`src/rtl/hit_window_pkg.sv`:
```
// Shared types and constants for the windowed hit accumulator.
package hit_window_pkg;

   typedef enum logic {
      S_IDLE = 1'b0,
      S_ACC  = 1'b1
   } win_state_t;

   localparam int               DROP_W   = 8;
   localparam logic [DROP_W-1:0] DROP_MAX = 8'd255;

endpackage

```
`src/rtl/hit_window_slot.sv`:
```
// Single-entry valid/ready output register with a saturating counter of
// results that arrived while the slot was still occupied.
module hit_window_slot
   import hit_window_pkg::*;
#(
   parameter int CNT_W = 5
) (
   input  logic              i_clk,
   input  logic              i_rst,
   input  logic [CNT_W-1:0]  i_res_cnt,
   input  logic              i_res_over,
   input  logic              i_res_stb,
   input  logic              i_rdy,
   output logic [CNT_W-1:0]  o_cnt,
   output logic              o_over,
   output logic              o_vld,
   output logic [DROP_W-1:0] o_drop_cnt
);

   logic [CNT_W-1:0]  r_cnt;
   logic              r_over;
   logic              r_vld;
   logic [DROP_W-1:0] r_drop_cnt;
   logic              w_free;

   // A held result leaving this edge frees the slot for a new one.
   assign w_free = ~r_vld | i_rdy;

   always_ff @(posedge i_clk or posedge i_rst) begin
      if (i_rst) begin
         r_cnt      <= '0;
         r_over     <= 1'b0;
         r_vld      <= 1'b0;
         r_drop_cnt <= '0;
      end else begin
         if (i_res_stb && w_free) begin
            r_cnt  <= i_res_cnt;
            r_over <= i_res_over;
            r_vld  <= 1'b1;
         end else if (r_vld && i_rdy) begin
            r_vld <= 1'b0;
         end

         if (i_res_stb && !w_free && (r_drop_cnt != DROP_MAX)) begin
            r_drop_cnt <= r_drop_cnt + 1'b1;
         end
      end
   end

   assign o_cnt      = r_cnt;
   assign o_over     = r_over;
   assign o_vld      = r_vld;
   assign o_drop_cnt = r_drop_cnt;

endmodule

```
`src/rtl/hit_window_acc.sv`:
```
// Counts set reduction results over windows of WINDOW_LEN valid samples and
// presents each window's count and threshold flag through a one-entry slot.
module hit_window_acc
   import hit_window_pkg::*;
#(
   parameter int WINDOW_LEN = 16,
   parameter int THRESH     = 8,
   localparam int CNT_W     = $clog2(WINDOW_LEN + 1)
) (
   input  logic              i_clk,
   input  logic              i_rst,
   input  logic              i_hit,
   input  logic              i_hit_vld,
   input  logic              i_clr,
   output logic [CNT_W-1:0]  o_cnt,
   output logic              o_over,
   output logic              o_vld,
   input  logic              i_rdy,
   output logic              o_busy,
   output logic [DROP_W-1:0] o_drop_cnt
);

   localparam logic [CNT_W-1:0] LAST_IDX = CNT_W'(WINDOW_LEN - 1);
   localparam logic [CNT_W-1:0] THRESH_C = CNT_W'(THRESH);

   win_state_t       r_state;
   win_state_t       w_state_next;
   logic [CNT_W-1:0] r_smp_cnt;
   logic [CNT_W-1:0] r_hit_cnt;
   logic             w_last;
   logic             w_res_stb;
   logic [CNT_W-1:0] w_result;
   logic             w_over;

   assign w_last    = i_hit_vld && (r_smp_cnt == LAST_IDX);
   // A clear on the closing sample discards the window entirely.
   assign w_res_stb = w_last && !i_clr;
   assign w_result  = r_hit_cnt + {{(CNT_W-1){1'b0}}, i_hit};
   assign w_over    = (w_result >= THRESH_C);

   always_ff @(posedge i_clk or posedge i_rst) begin
      if (i_rst) begin
         r_state <= S_IDLE;
      end else begin
         r_state <= w_state_next;
      end
   end

   always_comb begin
      w_state_next = r_state;
      case (r_state)
         S_IDLE: begin
            if (!i_clr && i_hit_vld) begin
               w_state_next = S_ACC;
            end
         end
         S_ACC: begin
            if (i_clr || w_last) begin
               w_state_next = S_IDLE;
            end
         end
         default: w_state_next = S_IDLE;
      endcase
   end

   always_ff @(posedge i_clk or posedge i_rst) begin
      if (i_rst) begin
         r_smp_cnt <= '0;
         r_hit_cnt <= '0;
      end else if (i_clr || w_last) begin
         r_smp_cnt <= '0;
         r_hit_cnt <= '0;
      end else if (i_hit_vld) begin
         r_smp_cnt <= r_smp_cnt + 1'b1;
         r_hit_cnt <= w_result;
      end
   end

   assign o_busy = (r_state == S_ACC);

   hit_window_slot #(
      .CNT_W (CNT_W)
   ) u_slot (
      .i_clk      (i_clk),
      .i_rst      (i_rst),
      .i_res_cnt  (w_result),
      .i_res_over (w_over),
      .i_res_stb  (w_res_stb),
      .i_rdy      (i_rdy),
      .o_cnt      (o_cnt),
      .o_over     (o_over),
      .o_vld      (o_vld),
      .o_drop_cnt (o_drop_cnt)
   );

endmodule

```
`config.mk`:
```
export PLATFORM = asap7
export DESIGN_NAME = hit_window_acc
export DESIGN_NICKNAME = d
export VERILOG_FILES = /design/src/rtl/hit_window_pkg.sv /design/src/rtl/hit_window_slot.sv /design/src/rtl/hit_window_acc.sv
export SDC_FILE = /design/constraint.sdc
export NUM_CORES = 1
export LEC_CHECK = 0
export BUFFER_PORTS_ARGS = -buffer_cell BUFx2_ASAP7_75t_R
export CAP_MARGIN = 20
export CORE_AREA = 1 1 8.1 8.3
export CORNER = TC
export CTS_CLUSTER_SIZE = 16
export DETAILED_ROUTE_END_ITERATION = 12
export DIE_AREA = 0 0 9.1 9.3
export PLACE_DENSITY_LB_ADDON = 0.25
export SLEW_MARGIN = 10
export SYNTH_ARGS = -nofsm -noshare
export SYNTH_HDL_FRONTEND = slang
export SYNTH_SLANG_ARGS = --single-unit
```
`constraint.sdc`:
```
# times in ps, capacitances in fF
create_clock -name i_clk -period 330 [get_ports i_clk]
set_input_delay 66 -clock i_clk [delete_from_list [all_inputs] [get_ports i_clk]]
set_output_delay 66 -clock i_clk [all_outputs]
set_load 5 [all_outputs]
```
`asap7_excerpts/config.mk`:
```
# Some lines of asap7/config.mk
# A value set with ?= is a default, which the design's own settings replace.
export DONT_USE_CELLS          = *x1p*_ASAP7* *xp*_ASAP7*
export DONT_USE_CELLS          += SDF* ICG*
export IO_PLACER_H             ?= M4
export IO_PLACER_V             ?= M5
export MIN_ROUTING_LAYER       ?= M2
export MIN_CLK_ROUTING_LAYER   ?= M4
export MAX_ROUTING_LAYER       ?= M7
```
`asap7_excerpts/tech.lef`:
```
# Some lines of asap7/lef/asap7_tech_1x_201209.lef
LAYER M2
  TYPE ROUTING ;
  DIRECTION HORIZONTAL ;
  WIDTH 0.018 ;
  PITCH 0.045 0.036 ;
END M2
LAYER M3
  TYPE ROUTING ;
  DIRECTION VERTICAL ;
  PITCH 0.036 ;
  WIDTH 0.018 ;
END M3
LAYER M4
  TYPE ROUTING ;
  DIRECTION HORIZONTAL ;
  PITCH 0.048 ;
  WIDTH 0.024 ;
END M4
LAYER M5
  TYPE ROUTING ;
  DIRECTION VERTICAL ;
  PITCH 0.048 ;
  WIDTH 0.024 ;
END M5
LAYER M6
  TYPE ROUTING ;
  DIRECTION HORIZONTAL ;
  PITCH 0.064 ;
  WIDTH 0.032 ;
END M6
LAYER M7
  TYPE ROUTING ;
  DIRECTION VERTICAL ;
  PITCH 0.064 ;
  WIDTH 0.032 ;
  TYPE ROUTING ;
  DIRECTION VERTICAL ;
END M7
# Some lines of asap7/lef/asap7sc7p5t_28_R_1x_220121a.lef
SITE asap7sc7p5t
  CLASS CORE ;
  SIZE 0.054 BY 0.270 ;
END asap7sc7p5t
```
`asap7_excerpts/setRC.tcl`:
```
# Some lines of asap7/setRC.tcl
# kohm/um and fF/um, for estimates until the routed wires are extracted.
set_layer_rc -layer M2 -resistance 4.62311E-02 -capacitance 1.84542E-01
set_layer_rc -layer M3 -resistance 3.63251E-02 -capacitance 1.53955E-01
set_layer_rc -layer M4 -resistance 2.03083E-02 -capacitance 1.89434E-01
set_layer_rc -layer M5 -resistance 1.93005E-02 -capacitance 1.71593E-01
set_layer_rc -layer M6 -resistance 1.18619E-02 -capacitance 1.76146E-01
set_layer_rc -layer M7 -resistance 1.25311E-02 -capacitance 1.47030E-01
set_wire_rc -signal -resistance 3.23151E-02 -capacitance 1.73323E-01
set_wire_rc -clock -resistance 5.13971E-02 -capacitance 1.44549E-01
```
`asap7_excerpts/cells.lib`:
```
/* Excerpt of the cell library that the flow read, with its values unchanged. Cells: for some kinds
   of gate, the type with the most total area after synthesis of run 1. It also covers part of the
   worst setup path after layout of run 1. Delay tables are given for some arcs of that path, cut to
   the rows and columns near its slews and loads. The other tables are samples, cut to their first
   index points. Units and nominal conditions, the same in each file, are given once. Other cells,
   attributes and tables are omitted. */
/* asap7/lib/NLDM/asap7sc7p5t_AO_RVT_TT_nldm_211120.lib.gz */
library (asap7sc7p5t_AO_RVT_TT_nldm_211120) {
  delay_model : table_lookup;
  capacitive_load_unit (1,ff);
  leakage_power_unit : "1pW";
  time_unit : "1ps";
  voltage_unit : "1V";
  nom_temperature : 25;
  nom_voltage : 0.7;
  operating_conditions (PVT_0P7V_25C) {
    process : 1;
    temperature : 25;
    voltage : 0.7;
  }
  cell (AO21x1_ASAP7_75t_R) {
    area : 0.08748;
    leakage_power () {
      value : 121.333;
    }
    pin (Y) {
      direction : output;
      function : "(A1 * A2) + (B)";
    }
    pin (A1) {
      direction : input;
      capacitance : 0.556025;
      rise_capacitance : 0.556025;
      fall_capacitance : 0.547479;
    }
    pin (A2) {
      direction : input;
      capacitance : 0.57002;
      rise_capacitance : 0.57002;
      fall_capacitance : 0.56961;
    }
    pin (B) {
      direction : input;
      capacitance : 0.570737;
      rise_capacitance : 0.56451;
      fall_capacitance : 0.570737;
    }
  }
}
/* asap7/lib/NLDM/asap7sc7p5t_INVBUF_RVT_TT_nldm_220122.lib.gz */
library (asap7sc7p5t_INVBUF_RVT_TT_nldm_211120) {
  lu_table_template (delay_template_7x7_x1) {
    variable_1 : input_net_transition;
    variable_2 : total_output_net_capacitance;
  }
  cell (INVx1_ASAP7_75t_R) {
    area : 0.04374;
    leakage_power () {
      value : 51.1588;
    }
    pin (Y) {
      direction : output;
      function : "!A";
      timing () {
        related_pin : "A";
        timing_sense : negative_unate;
        timing_type : combinational;
        cell_rise (delay_template_7x7_x1) {
          index_1 ("20, 40, 80, 160");
          index_2 ("2.88, 5.76");
          values ( \
            "21.1646, 32.4575", \
            "28.2361, 39.9619", \
            "38.7407, 54.3196", \
            "53.061, 74.7708" \
          );
        }
      }
    }
    pin (A) {
      direction : input;
      capacitance : 0.619928;
      rise_capacitance : 0.619928;
      fall_capacitance : 0.619647;
    }
  }
}
/* asap7/lib/NLDM/asap7sc7p5t_OA_RVT_TT_nldm_211120.lib.gz */
library (asap7sc7p5t_OA_RVT_TT_nldm_211120) {
  lu_table_template (delay_template_7x7_x1) {
    variable_1 : input_net_transition;
    variable_2 : total_output_net_capacitance;
  }
  cell (OA21x2_ASAP7_75t_R) {
    area : 0.10206;
    pin (Y) {
      direction : output;
      function : "(A1 * B) + (A2 * B)";
      timing () {
        related_pin : "A2";
        timing_sense : positive_unate;
        timing_type : combinational;
        cell_rise (delay_template_7x7_x1) {
          index_1 ("20, 40");
          index_2 ("1.44, 2.88");
          values ( \
            "25.0815, 28.7889", \
            "30.4579, 34.2161" \
          );
        }
      }
    }
    pin (A1) {
      direction : input;
      capacitance : 0.554684;
      rise_capacitance : 0.547145;
      fall_capacitance : 0.554684;
    }
    pin (A2) {
      direction : input;
      capacitance : 0.584891;
      rise_capacitance : 0.583924;
      fall_capacitance : 0.584891;
    }
    pin (B) {
      direction : input;
      capacitance : 0.572654;
      rise_capacitance : 0.572654;
      fall_capacitance : 0.565111;
    }
  }
}
/* asap7/lib/NLDM/asap7sc7p5t_SEQ_RVT_TT_nldm_220123.lib */
library (asap7sc7p5t_SEQ_RVT_TT_nldm_220123) {
  lu_table_template (delay_template_7x7) {
    variable_1 : input_net_transition;
    variable_2 : total_output_net_capacitance;
  }
  power_lut_template (passive_power_template_7x1) {
    variable_1 : input_transition_time;
  }
  cell (DFFASRHQNx1_ASAP7_75t_R) {
    area : 0.37908;
    leakage_power () {
      value : 288.555;
    }
    pin (QN) {
      direction : output;
      function : "IQN";
      timing () {
        related_pin : "CLK";
        timing_sense : non_unate;
        timing_type : rising_edge;
        cell_fall (delay_template_7x7) {
          index_1 ("20, 40, 80");
          index_2 ("2.88, 5.76");
          values ( \
            "72.3062, 85.7377", \
            "77.9739, 91.4094", \
            "86.1947, 99.6339" \
          );
        }
      }
    }
    pin (CLK) {
      direction : input;
      capacitance : 0.462899;
      rise_capacitance : 0.462899;
      fall_capacitance : 0.461096;
      internal_power () {
        when : "(!D * !RESETN * !SETN * !QN)";
        rise_power (passive_power_template_7x1) {
          index_1 ("5, 10");
          values ( \
            "0.267014, 0.264108" \
          );
        }
      }
    }
    pin (D) {
      direction : input;
      capacitance : 0.561679;
      rise_capacitance : 0.561679;
      fall_capacitance : 0.558755;
    }
    pin (RESETN) {
      direction : input;
      capacitance : 0.73979;
      rise_capacitance : 0.73979;
      fall_capacitance : 0.737324;
    }
    pin (SETN) {
      direction : input;
      capacitance : 1.07945;
      rise_capacitance : 1.07724;
      fall_capacitance : 1.07945;
    }
    ff (IQN,IQNN) {
      clear : "!SETN";
      clocked_on : "CLK";
      next_state : "!D";
      preset : "!RESETN";
    }
  }
}
/* asap7/lib/NLDM/asap7sc7p5t_SIMPLE_RVT_TT_nldm_211120.lib.gz */
library (asap7sc7p5t_SIMPLE_RVT_TT_nldm_211120) {
  lu_table_template (delay_template_7x7_x1) {
    variable_1 : input_net_transition;
    variable_2 : total_output_net_capacitance;
  }
  cell (OR3x1_ASAP7_75t_R) {
    area : 0.08748;
    pin (Y) {
      direction : output;
      function : "(A) + (B) + (C)";
      timing () {
        related_pin : "A";
        timing_sense : positive_unate;
        timing_type : combinational;
        cell_fall (delay_template_7x7_x1) {
          index_1 ("20, 40, 80");
          index_2 ("5.76, 11.52");
          values ( \
            "49.4658, 68.614", \
            "55.0552, 74.2353", \
            "63.8639, 83.2008" \
          );
        }
      }
    }
    pin (A) {
      direction : input;
      capacitance : 0.591509;
      rise_capacitance : 0.591509;
      fall_capacitance : 0.589412;
    }
    pin (B) {
      direction : input;
      capacitance : 0.553062;
      rise_capacitance : 0.541743;
      fall_capacitance : 0.553062;
    }
    pin (C) {
      direction : input;
      capacitance : 0.553348;
      rise_capacitance : 0.540973;
      fall_capacitance : 0.553348;
    }
  }
  cell (OR4x1_ASAP7_75t_R) {
    area : 0.10206;
    pin (Y) {
      direction : output;
      function : "(A) + (B) + (C) + (D)";
      timing () {
        related_pin : "B";
        timing_sense : positive_unate;
        timing_type : combinational;
        cell_fall (delay_template_7x7_x1) {
          index_1 ("40, 80");
          index_2 ("2.88, 5.76, 11.52");
          values ( \
            "52.866, 63.899, 83.5631", \
            "60.4896, 71.8317, 91.7006" \
          );
        }
      }
    }
    pin (A) {
      direction : input;
      capacitance : 0.596175;
      rise_capacitance : 0.596175;
      fall_capacitance : 0.592498;
    }
    pin (B) {
      direction : input;
      capacitance : 0.551855;
      rise_capacitance : 0.541074;
      fall_capacitance : 0.551855;
    }
    pin (C) {
      direction : input;
      capacitance : 0.547777;
      rise_capacitance : 0.537029;
      fall_capacitance : 0.547777;
    }
    pin (D) {
      direction : input;
      capacitance : 0.567232;
      rise_capacitance : 0.554792;
      fall_capacitance : 0.567232;
    }
  }
}
```
After elaboration in Yosys (flattened, before gate mapping)
Index checks and enable logic that the tools add are counted.
{ "word_totals": {"reg_bits": 26, "input_bits": 6, "output_inout_bits": 16, "wordCells": 37} }
{ "op_classes": {"n_addsub": 3, "n_lt_le_gt_ge": 1, "eq_ne": 2, "n_mux": 9, "bitwise_logic": 3, "reduce_logical": 12} }
{ "op_table": {"columns": ["operator", "count"], "rows": [
  ["5-bit two-way mux", 4],
  ["8-bit by 1-bit adder with 8-bit output, second input constant", 1],
  ["8-bit != test, second input constant", 1],
  ["1-bit logical AND", 7],
  ["5-bit by 1-bit adder with 5-bit output", 1],
  ["5-bit by 1-bit adder with 5-bit output, second input constant", 1],
  ["5-bit by 4-bit == test with 1-bit output, second input constant", 1],
  ["5-bit by 4-bit >= comparator with 1-bit output, second input constant", 1],
  ["1-bit two-way mux", 4],
  ["2-bit nonzero test", 2],
  ["1-bit logical NOT", 2],
  ["1-bit inverter", 2],
  ["1-bit case mux with 2 select lines", 1],
  ["1-bit logical OR", 1],
  ["1-bit OR", 1]
]} }

Longest topological paths before layout
Gate-level depths: netlist of run 1.
{ "depth": {"ltp_word": 5, "ltp_mapped": 7, "ltp_nobuf": 5} }

Modules after synthesis
Synthesis of run 1 repeated with hierarchy kept, for this count alone.
{ "hier_totals": {"cells_unflattened": 136, "hier_area_um2": 19.916} }
{ "by_module_without_submodules": {"columns": ["module", "instances", "cells_per_inst", "area_each_um2", "seq_area_each_um2"], "rows": [
  ["hit_window_slot", 1, 72, 10.614, 5.686],
  ["hit_window_acc", 1, 64, 9.302, 4.170]
]} }

Least setup slack after synthesis of run 1
Ideal clock, no wire load.
{ "synth_path": {"path_type": "register to register", "startpoint": "register r_smp_cnt[1]", "endpoint": "register u_slot.r_drop_cnt[3], in the netlist u_slot.o_drop_cnt[3]", "setup_time_ps": 28.0, "arrival_time_ps": 241.1, "required_time_ps": 302.0, "setup_slack_ps": 61.0, "path_stages_with_launch": 6, "path_buffers": 1, "synth_period_minus_slack_ps": 269.0, "cell_sequence": "DFFASRHQNx1 > OR4x1 > BUFx6f > OR4x1 > OR4x1 > XNOR2x1"} }
{ "synth_via": {"elab_chain_len": 5} }
{ "synth_lines": {"columns": ["item", "line", "text"], "rows": [
  ["from (decl)", "hit_window_acc.sv:28", "logic [CNT_W-1:0] r_smp_cnt;"],
  ["from (signal assigned)", "hit_window_acc.sv:74", "r_smp_cnt <= r_smp_cnt + 1'b1;"],
  ["5-bit by 4-bit == test with 1-bit output", "hit_window_acc.sv:35", "assign w_last = i_hit_vld && (r_smp_cnt == LAST_IDX);"],
  ["1-bit logical AND", "hit_window_acc.sv:35", null],
  ["1-bit logical AND", "hit_window_acc.sv:37", "assign w_res_stb = w_last && !i_clr;"],
  ["1-bit logical AND (2 in series)", "hit_window_slot.sv:44", "if (i_res_stb && !w_free && (r_drop_cnt != DROP_MAX)) begin"],
  ["to (signal assigned)", "hit_window_slot.sv:45", "r_drop_cnt <= r_drop_cnt + 1'b1;"],
  ["to (decl)", "hit_window_slot.sv:23", "logic [DROP_W-1:0] r_drop_cnt;"]
]} }
No other way between the ends.
A chain may end at the register's enable or synchronous reset.

Final worst setup path of run 1
{ "layout_path": {"startpoint": "register r_smp_cnt[1]", "endpoint": "register u_slot.r_cnt[1], in the netlist u_slot.o_cnt[1]"} }
{ "layout_via": {"elab_chain_len": 4} }
{ "layout_lines": {"columns": ["item", "line", "text"], "rows": [
  ["5-bit by 4-bit == test with 1-bit output", "hit_window_acc.sv:35", null],
  ["1-bit logical AND", "hit_window_acc.sv:35", null],
  ["1-bit logical AND", "hit_window_acc.sv:37", null],
  ["1-bit logical AND", "hit_window_slot.sv:36", "if (i_res_stb && w_free) begin"],
  ["to (signal assigned)", "hit_window_slot.sv:37", "r_cnt <= i_res_cnt;"],
  ["to (decl)", "hit_window_slot.sv:20", "logic [CNT_W-1:0] r_cnt;"]
]} }
No other way between the ends.

The excerpt's cells in the synthesized netlist of run 1
{ "synth_cells_by_type": {"columns": ["lib_cell", "count", "area_um2"], "rows": [
  ["DFFASRHQNx1", 26, 9.856],
  ["AO21x1", 15, 1.312],
  ["INVx1", 28, 1.225],
  ["OR4x1", 8, 0.816],
  ["OR3x1", 8, 0.700],
  ["OA21x2", 4, 0.408],
  ["other types (18)", 48, 5.220],
  ["all cells", 137, 19.537]
]} }

Worst setup path after layout of run 1, arc by arc
With extracted wires. A load is pins plus wire; the timer also models wire resistance, so a delay can differ from the table's value at that load.
{ "layout_path_start": {"path_type": "register to register", "launch_clk_at_ps": 51.3} }
{ "layout_arcs": {"columns": ["lib_cell", "arc", "edges", "wire_delay_in_ps", "in_slew_ps", "fanout", "output_load_fF", "cell_delay_ps"], "rows": [
  ["DFFASRHQNx1", "CLK -> QN", "rise -> fall", 0.0, 45.6, 4, 3.63, 82.4],
  ["OR4x1", "B -> Y", "fall -> fall", 0.4, 44.3, 6, 4.56, 59.8],
  ["OR3x1", "A -> Y", "fall -> fall", 0.8, 42.4, 9, 6.61, 58.0],
  ["INVx1", "A -> Y", "fall -> rise", 0.8, 53.3, 4, 2.92, 31.9],
  ["OA21x2", "A2 -> Y", "rise -> rise", 0.1, 38.0, 1, 0.64, 27.8]
]} }
{ "layout_path_end": {"arrival_time_ps": 313.3, "required_time_ps": 366.3, "setup_slack_ps": 52.9} }

==> results of run 1 <==
==> routing by layer <==
layer | vias up | share of wire [%] | GRT usage (%)
M7 | - | 0 | 0
M6 | 0 | 0 | 0
M5 | 0 | 4.3 | 2.202
M4 | 19 | 7.4 | 1.610
M3 | 69 | 47 | 8.916
M2 | 735 | 40 | 11.17
M1 | 523 | - | -
==> metrics by stage <==
stage,cells,instance area [µm²],util (%)
finish,239,23.93,48.18
global route,239,23.93,48.18
CTS,239,23.93,48.18
detailed placement,235,23.63,47.59
global placement,235,23.63,47.59
floorplan,162,20.63,-
==> cell families (layout without fill, tap and decap cells) <==
family	Yosys count	in the layout	synth area share [%]
AOI/OAI and AO/OA	28	28	14.18
buffers and inverters	31	56	7.836
and+or+nand+nor	42	42	19.85
xor gates and xnor gates	9	9	7.463
other	1	26	0.2239
DFF	26	26	50.45
==> cell usage in the layout (no fill, tap or decap), types with 3 or more instances in the layout <==
cell type / count
AND3x1: 6
AO21x1: 15
BUFx2: 24
DFFASRHQNx1: 26
INVx1: 28
NAND2x1: 3
NOR2x1: 8
OA21x2: 4
OAI21x1: 5
OR2x2: 3
OR3x1: 8
OR4x1: 8
TIEHIx1: 26
XNOR2x2: 6
==> power by group <==
part	internal [W]	switching [W]	leakage (nW)	total (W)
clock	0.0000108	0.0000285	0.281	0.0000393
combinational	0.00000760	0.0000138	12.2	0.0000214
sequential	0.0000611	0.00000274	4.00	0.0000639
total	0.0000795	0.0000450	16.4	0.000125
==> worst paths after layout <==
check                              start                   end  slack (ps)  cells past startpoint
max                         r_smp_cnt[1]       u_slot.o_cnt[1]          53                      4
min                                i_clr          r_smp_cnt[1]          23                      2
max reg2reg                 r_smp_cnt[1]       u_slot.o_cnt[1]          53                      4
min reg2reg                u_slot.o_over         u_slot.o_over          55                      1
max in group asynchronous          i_rst                o_busy         227                      2
min in group asynchronous          i_rst  u_slot.o_drop_cnt[2]          63                      2
==> final cells by class <==
class | count | area [µm²]
Tap cell | 52 | 1.516
Sequential cell | 26 | 9.856
Fill cell | 268 | 25.73
Tie cell | 26 | 1.137
Clock buffer | 3 | 0.2187
Multi-Input combinational cell | 79 | 8.106
Clock inverter | 1 | 0.07290
Inverter | 29 | 1.312
Timing Repair Buffer | 23 | 1.706
==> flip-flops by register name, indices dropped and copies added, names as in the netlist <==
register	count
u_slot.o_vld	1
u_slot.o_over	1
u_slot.o_drop_cnt	8
r_smp_cnt	5
u_slot.o_cnt	5
r_hit_cnt	5
o_busy	1
==> critical path, cell delays in order, from the launching register on <==
cell	delay, ps
DFFASRHQNx1	82
OR4x1	60
OR3x1	58
INVx1	32
OA21x2	28
==> reports/results.ini, run 1 <==
[status]
status = completed

[layout]
synthToLayoutAreaGrowth_pct = 22.46
num_antenna_cells = 0
layout.nets = 194
drive_gt1_share_pct = 25.13

[synthesis]
syn_inst = 137
yosysTopAreaCellShare_pct = 50.45
postSynth.asyncResetShare_pct = 100.0
synth_area_leaders = DFFASRHQNx1 (50%), AO21x1 (6.7%), INVx1 (6.3%)
synth_common_cells = INVx1 (28), DFFASRHQNx1 (26), AO21x1 (15)
ys.flop_type = DFFASRHQNx1
ys_seq_area_share_pct = 50.45
synth_top_cell_by_area = DFFASRHQNx1
yosys_register_bits = 26
avgSynthCellArea_um2 = 0.1426
syn-cell-area_um2 = 19.54
synth.distinct_cells = 24
yosysMostFrequentCell = INVx1
ys_warn_count = 1

[timing]
final-max-slew-violation-count = 0
worst_clock_skew_ps = 5.416
rsz0062_at_grt = false
holdWs_ps = 22.61
max_freq_ghz = 3.609
finalSetupViolCount = 0
tns_ps = 0
worst_slack_ps = 52.94
relSlewSlack_pct = 30.75
hold_viol_final = 0
worst_pin_slew_ps = 221.6
min_period_over_period_pct = 83.96
min_period_ps = 277.1

[power]
p_leak_nw = 16.45
power.total_w = 0.0001245
p_per_area_nw_per_um2 = 5205
vdd_drop_max_mv = 1.638

[routing]
wl_m4_um = 24
vias_per_cell = 5.632
drcViolationCount = 0
routed_wl_um = 323
m2_length_um = 130
routed-wl-m3_um = 152
antenna_left = 0
wl_per_cell_um = 1.351
dr_total_vias = 1346
drtIter0Drc = 43
dr.pass1.iters = 3

[clocking]
numCtsBuffers = 3
clock-sinks = 26
cts_hold_buf = 0
ctsResizeCount = 0
cts_setup_buffers = 0
clk_latency_ps = 51
clk_path_buf_depth = 2
cts_tree = done
root_buffer = BUFx2
clk_pin_slew_ps = 46
cts_max_level = 1

[placed_design]
gp_congestion = 0.5211
port-buffer-count = 21
place_ws_ps = 35.19
dp_hpwl_um = 241.8

[setup_path]
crit_type = reg -> reg
cp_max_fo = 9
crit_arrival_ps = 313
worstPathRequired_ps = 366
cp-start-kind = flip-flop
critPathCaptureType = flip-flop

[flow_run]
cap_violations = 0

[floorplan]
num_io_pins = 22
start_util_pct = 39.34
row_count = 26
dieWidth_um = 9.100
dieHeight_um = 9.300
dieArea_um2 = 84.63
core_area_um2 = 49.66

[global_route]
grt_max_degree = 27
first_global_vias = 1182
grt-ovfl-total = 0
grt_first_pass_wirelength_um = 524
grt.total_usage_pct = 4.846

[hold_path]
hold_class = in -> reg

(Power assumes the default switching activity.)
==> run 2: changes to the inputs <==
==> constraint.sdc (replaced) <==
# times in ps, capacitances in fF
create_clock -name i_clk -period 270 [get_ports i_clk]
set_input_delay 54 -clock i_clk [delete_from_list [all_inputs] [get_ports i_clk]]
set_output_delay 54 -clock i_clk [all_outputs]
set_load 5 [all_outputs]
==> run 2 against run 1 <==
Fmax increased by 8.8%. Die area unchanged. Clock-buffer cell count unchanged. Utilization increased by 1.2 points. Global-route usage is 0.084 points higher. Critical path depth is 1 higher. Routed wire length decreased by 0.93%. Critical path type unchanged. Largest power group unchanged.
==> reports/results.ini, run 2 (synthesized netlist as in run 1, its figures left out) <==
[status]
status = completed  ; unchanged

[flow_run]
cap_violations = 0  ; unchanged

[hold_path]
hold_end = r_smp_cnt[1]  ; unchanged
min_from = i_clr  ; unchanged
hold_class = in -> reg  ; unchanged
holdPathStages = 2  ; unchanged

[setup_path]
r2r_start = r_smp_cnt[0]  ; was r_smp_cnt[1]
ff2ff_path_depth = 5  ; was 4
crit_arrival_ps = 289  ; was 313 ps
crit_path_max_incr_delay_ps = 81  ; was 82 ps
crit_type = reg -> reg  ; unchanged
worstPathCellList = OR4x1 > BUFx3 > OR4x1 > OA21x2 > AOI21x1  ; was OR4x1 > OR3x1 > INVx1 > OA21x2
worstPathRequired_ps = 305  ; was 366 ps
critPathCaptureType = flip-flop  ; unchanged
cp_max_fo = 4  ; was 9
r2r_end = u_slot.o_drop_cnt[5]  ; was u_slot.o_cnt[1]
critical_path.most_common_cell = OR4x1
r2r_setup_slack_ps = 15  ; was 53 ps
cp-start-kind = flip-flop  ; unchanged
cp_slowest_cell = DFFASRHQNx1  ; unchanged

[placed_design]
gp_congestion = 0.5368  ; was 0.5211
dp_hpwl_um = 251.1  ; was 241.8 µm
port-buffer-count = 21  ; unchanged
place_inst = 242  ; was 235

[layout]
regArea_um2 = 9.856  ; unchanged
final_common_cell = INVx1  ; unchanged
multi_input_area_um2 = 8.106  ; unchanged
drive_gt1_share_pct = 27.84  ; was 25.13%
fin_util_pct = 49.41  ; was 48.18%
synthToLayoutAreaGrowth_pct = 25.60  ; was 22.46%
final_cells = 246  ; was 239
mostFrequentLayoutCells = INVx1 (28), DFFASRHQNx1 (26), TIEHIx1 (26)  ; unchanged
n_fill_cell = 278  ; was 268
num_antenna_cells = 0  ; unchanged
largest_reg_flops = 8  ; unchanged
layout.nets = 201  ; was 194

[clocking]
numCtsBuffers = 3  ; unchanged
clock-sinks = 26  ; unchanged
clk_pin_slew_ps = 47  ; was 46 ps
clk_latency_ps = 52  ; was 51 ps
clk_path_buf_depth = 2  ; unchanged
cts_hold_buf = 0  ; unchanged
root_buffer = BUFx2  ; unchanged
cts_tree = done  ; unchanged
ctsResizeCount = 0  ; unchanged
cts_setup_buffers = 0  ; unchanged
cts_max_level = 1  ; unchanged

[timing]
min_period_ps = 254.7  ; was 277.1 ps
max_freq_ghz = 3.926  ; was 3.609 GHz
rsz0062_at_grt = false  ; unchanged
finalSetupViolCount = 0  ; unchanged
final-max-slew-violation-count = 0  ; unchanged
hold_viol_final = 0  ; unchanged
worst_clock_skew_ps = 5.528  ; was 5.416 ps
relSlewSlack_pct = 76.28  ; was 30.75%
worst_pin_slew_ps = 75.90  ; was 221.6 ps
min_period_over_period_pct = 94.33  ; was 83.96%
tns_ps = 0  ; unchanged

[floorplan]
dieArea_um2 = 84.63  ; unchanged
dieHeight_um = 9.300  ; unchanged
dieWidth_um = 9.100  ; unchanged
start_util_pct = 39.34  ; unchanged
core_area_um2 = 49.66  ; unchanged
row_count = 26  ; unchanged
num_io_pins = 22  ; unchanged

[global_route]
grt.total_usage_pct = 4.931  ; was 4.846%
grt-ovfl-total = 0  ; unchanged
grt_first_pass_wirelength_um = 540  ; was 524 µm
first_global_vias = 1291  ; was 1,182
grt_max_degree = 27  ; unchanged

[routing]
drcViolationCount = 0  ; unchanged
dr.pass1.iters = 2  ; was 3
antenna_left = 0  ; unchanged
drtIter0Drc = 36  ; was 43
wl_per_cell_um = 1.301  ; was 1.351 µm
routed_wl_um = 320  ; was 323 µm
vias_per_cell = 5.472  ; was 5.632
dr_total_vias = 1346  ; unchanged

[power]
p_per_area_nw_per_um2 = 6320  ; was 5205 nW/µm²
vdd_drop_max_mv = 1.843  ; was 1.638 mV
p_leak_nw = 17.56  ; was 16.45 nW

run 2: changes by cell type in the layout (fill, tap and decap cells not counted), sizes merged:
cell  change
BUF       +7
run 2: power breakdown:
group / switching [W] / total (W) / internal [W]
registers: 0.00000275 / 0.0000774 / 0.0000747
clock network: 0.0000360 / 0.0000492 / 0.0000132
logic: 0.0000178 / 0.0000284 / 0.0000107
total: 0.0000565 / 0.000155 / 0.0000985
run 2: per-stage QoR:
stage | setup slack, ps | power (W) | instance area [µm²] | hold slack, ps
after detailed placement | 9.019 | 0.0001087 | 24.25 | 56.88
after CTS | 14.36 | 0.0001558 | 24.54 | 8.573
after global placement | 11.01 | 0.0001083 | 24.25 | 56.50
final | 15.30 | 0.0001551 | 24.54 | 10.36
after floorplan | 0.9761 | 0.0001004 | 20.63 | 50.91
after global routing | 6.645 | 0.0001602 | 24.54 | 6.565
run 2: worst max-delay path by stage:
stage                  from                    to  slack, ps  depth (start not counted)
2_1_floorplan  r_smp_cnt[1]  u_slot.o_drop_cnt[3]          1                          5
3_3_place_gp      i_hit_vld  u_slot.o_drop_cnt[5]         11                          7
3_5_place_dp      i_hit_vld  u_slot.o_drop_cnt[3]          9                          6
4_1_cts        r_smp_cnt[0]  u_slot.o_drop_cnt[5]         14                          5
5_1_grt        r_smp_cnt[0]  u_slot.o_drop_cnt[3]          7                          4
6_report       r_smp_cnt[0]  u_slot.o_drop_cnt[5]         15                          5
run 2: cell type report:
cell class,instances,area share (%)
Tap cell,52,6.179
Multi-Input combinational cell,79,33.04
Tie cell,26,4.635
Inverter,29,5.348
Clock inverter,1,0.2971
Timing Repair Buffer,30,9.447
Sequential cell,26,40.17
Clock buffer,3,0.8913
run 2: critical path, delay by kind of cell (launching register included):
kind	cells	cell delay [ps]
DFF	1	81
and+or+nand+nor	2	89
AOI/OAI and AO/OA	2	40
buffers and inverters	1	27
run 2: metal layers:
metal,wire [µm],vias up,track usage [%]
M7,0,-,0
M6,0,0,0
M5,13,0,2.152
M4,29,17,1.559
M3,152,74,9.138
M2,125,719,11.42
M1,-,536,-
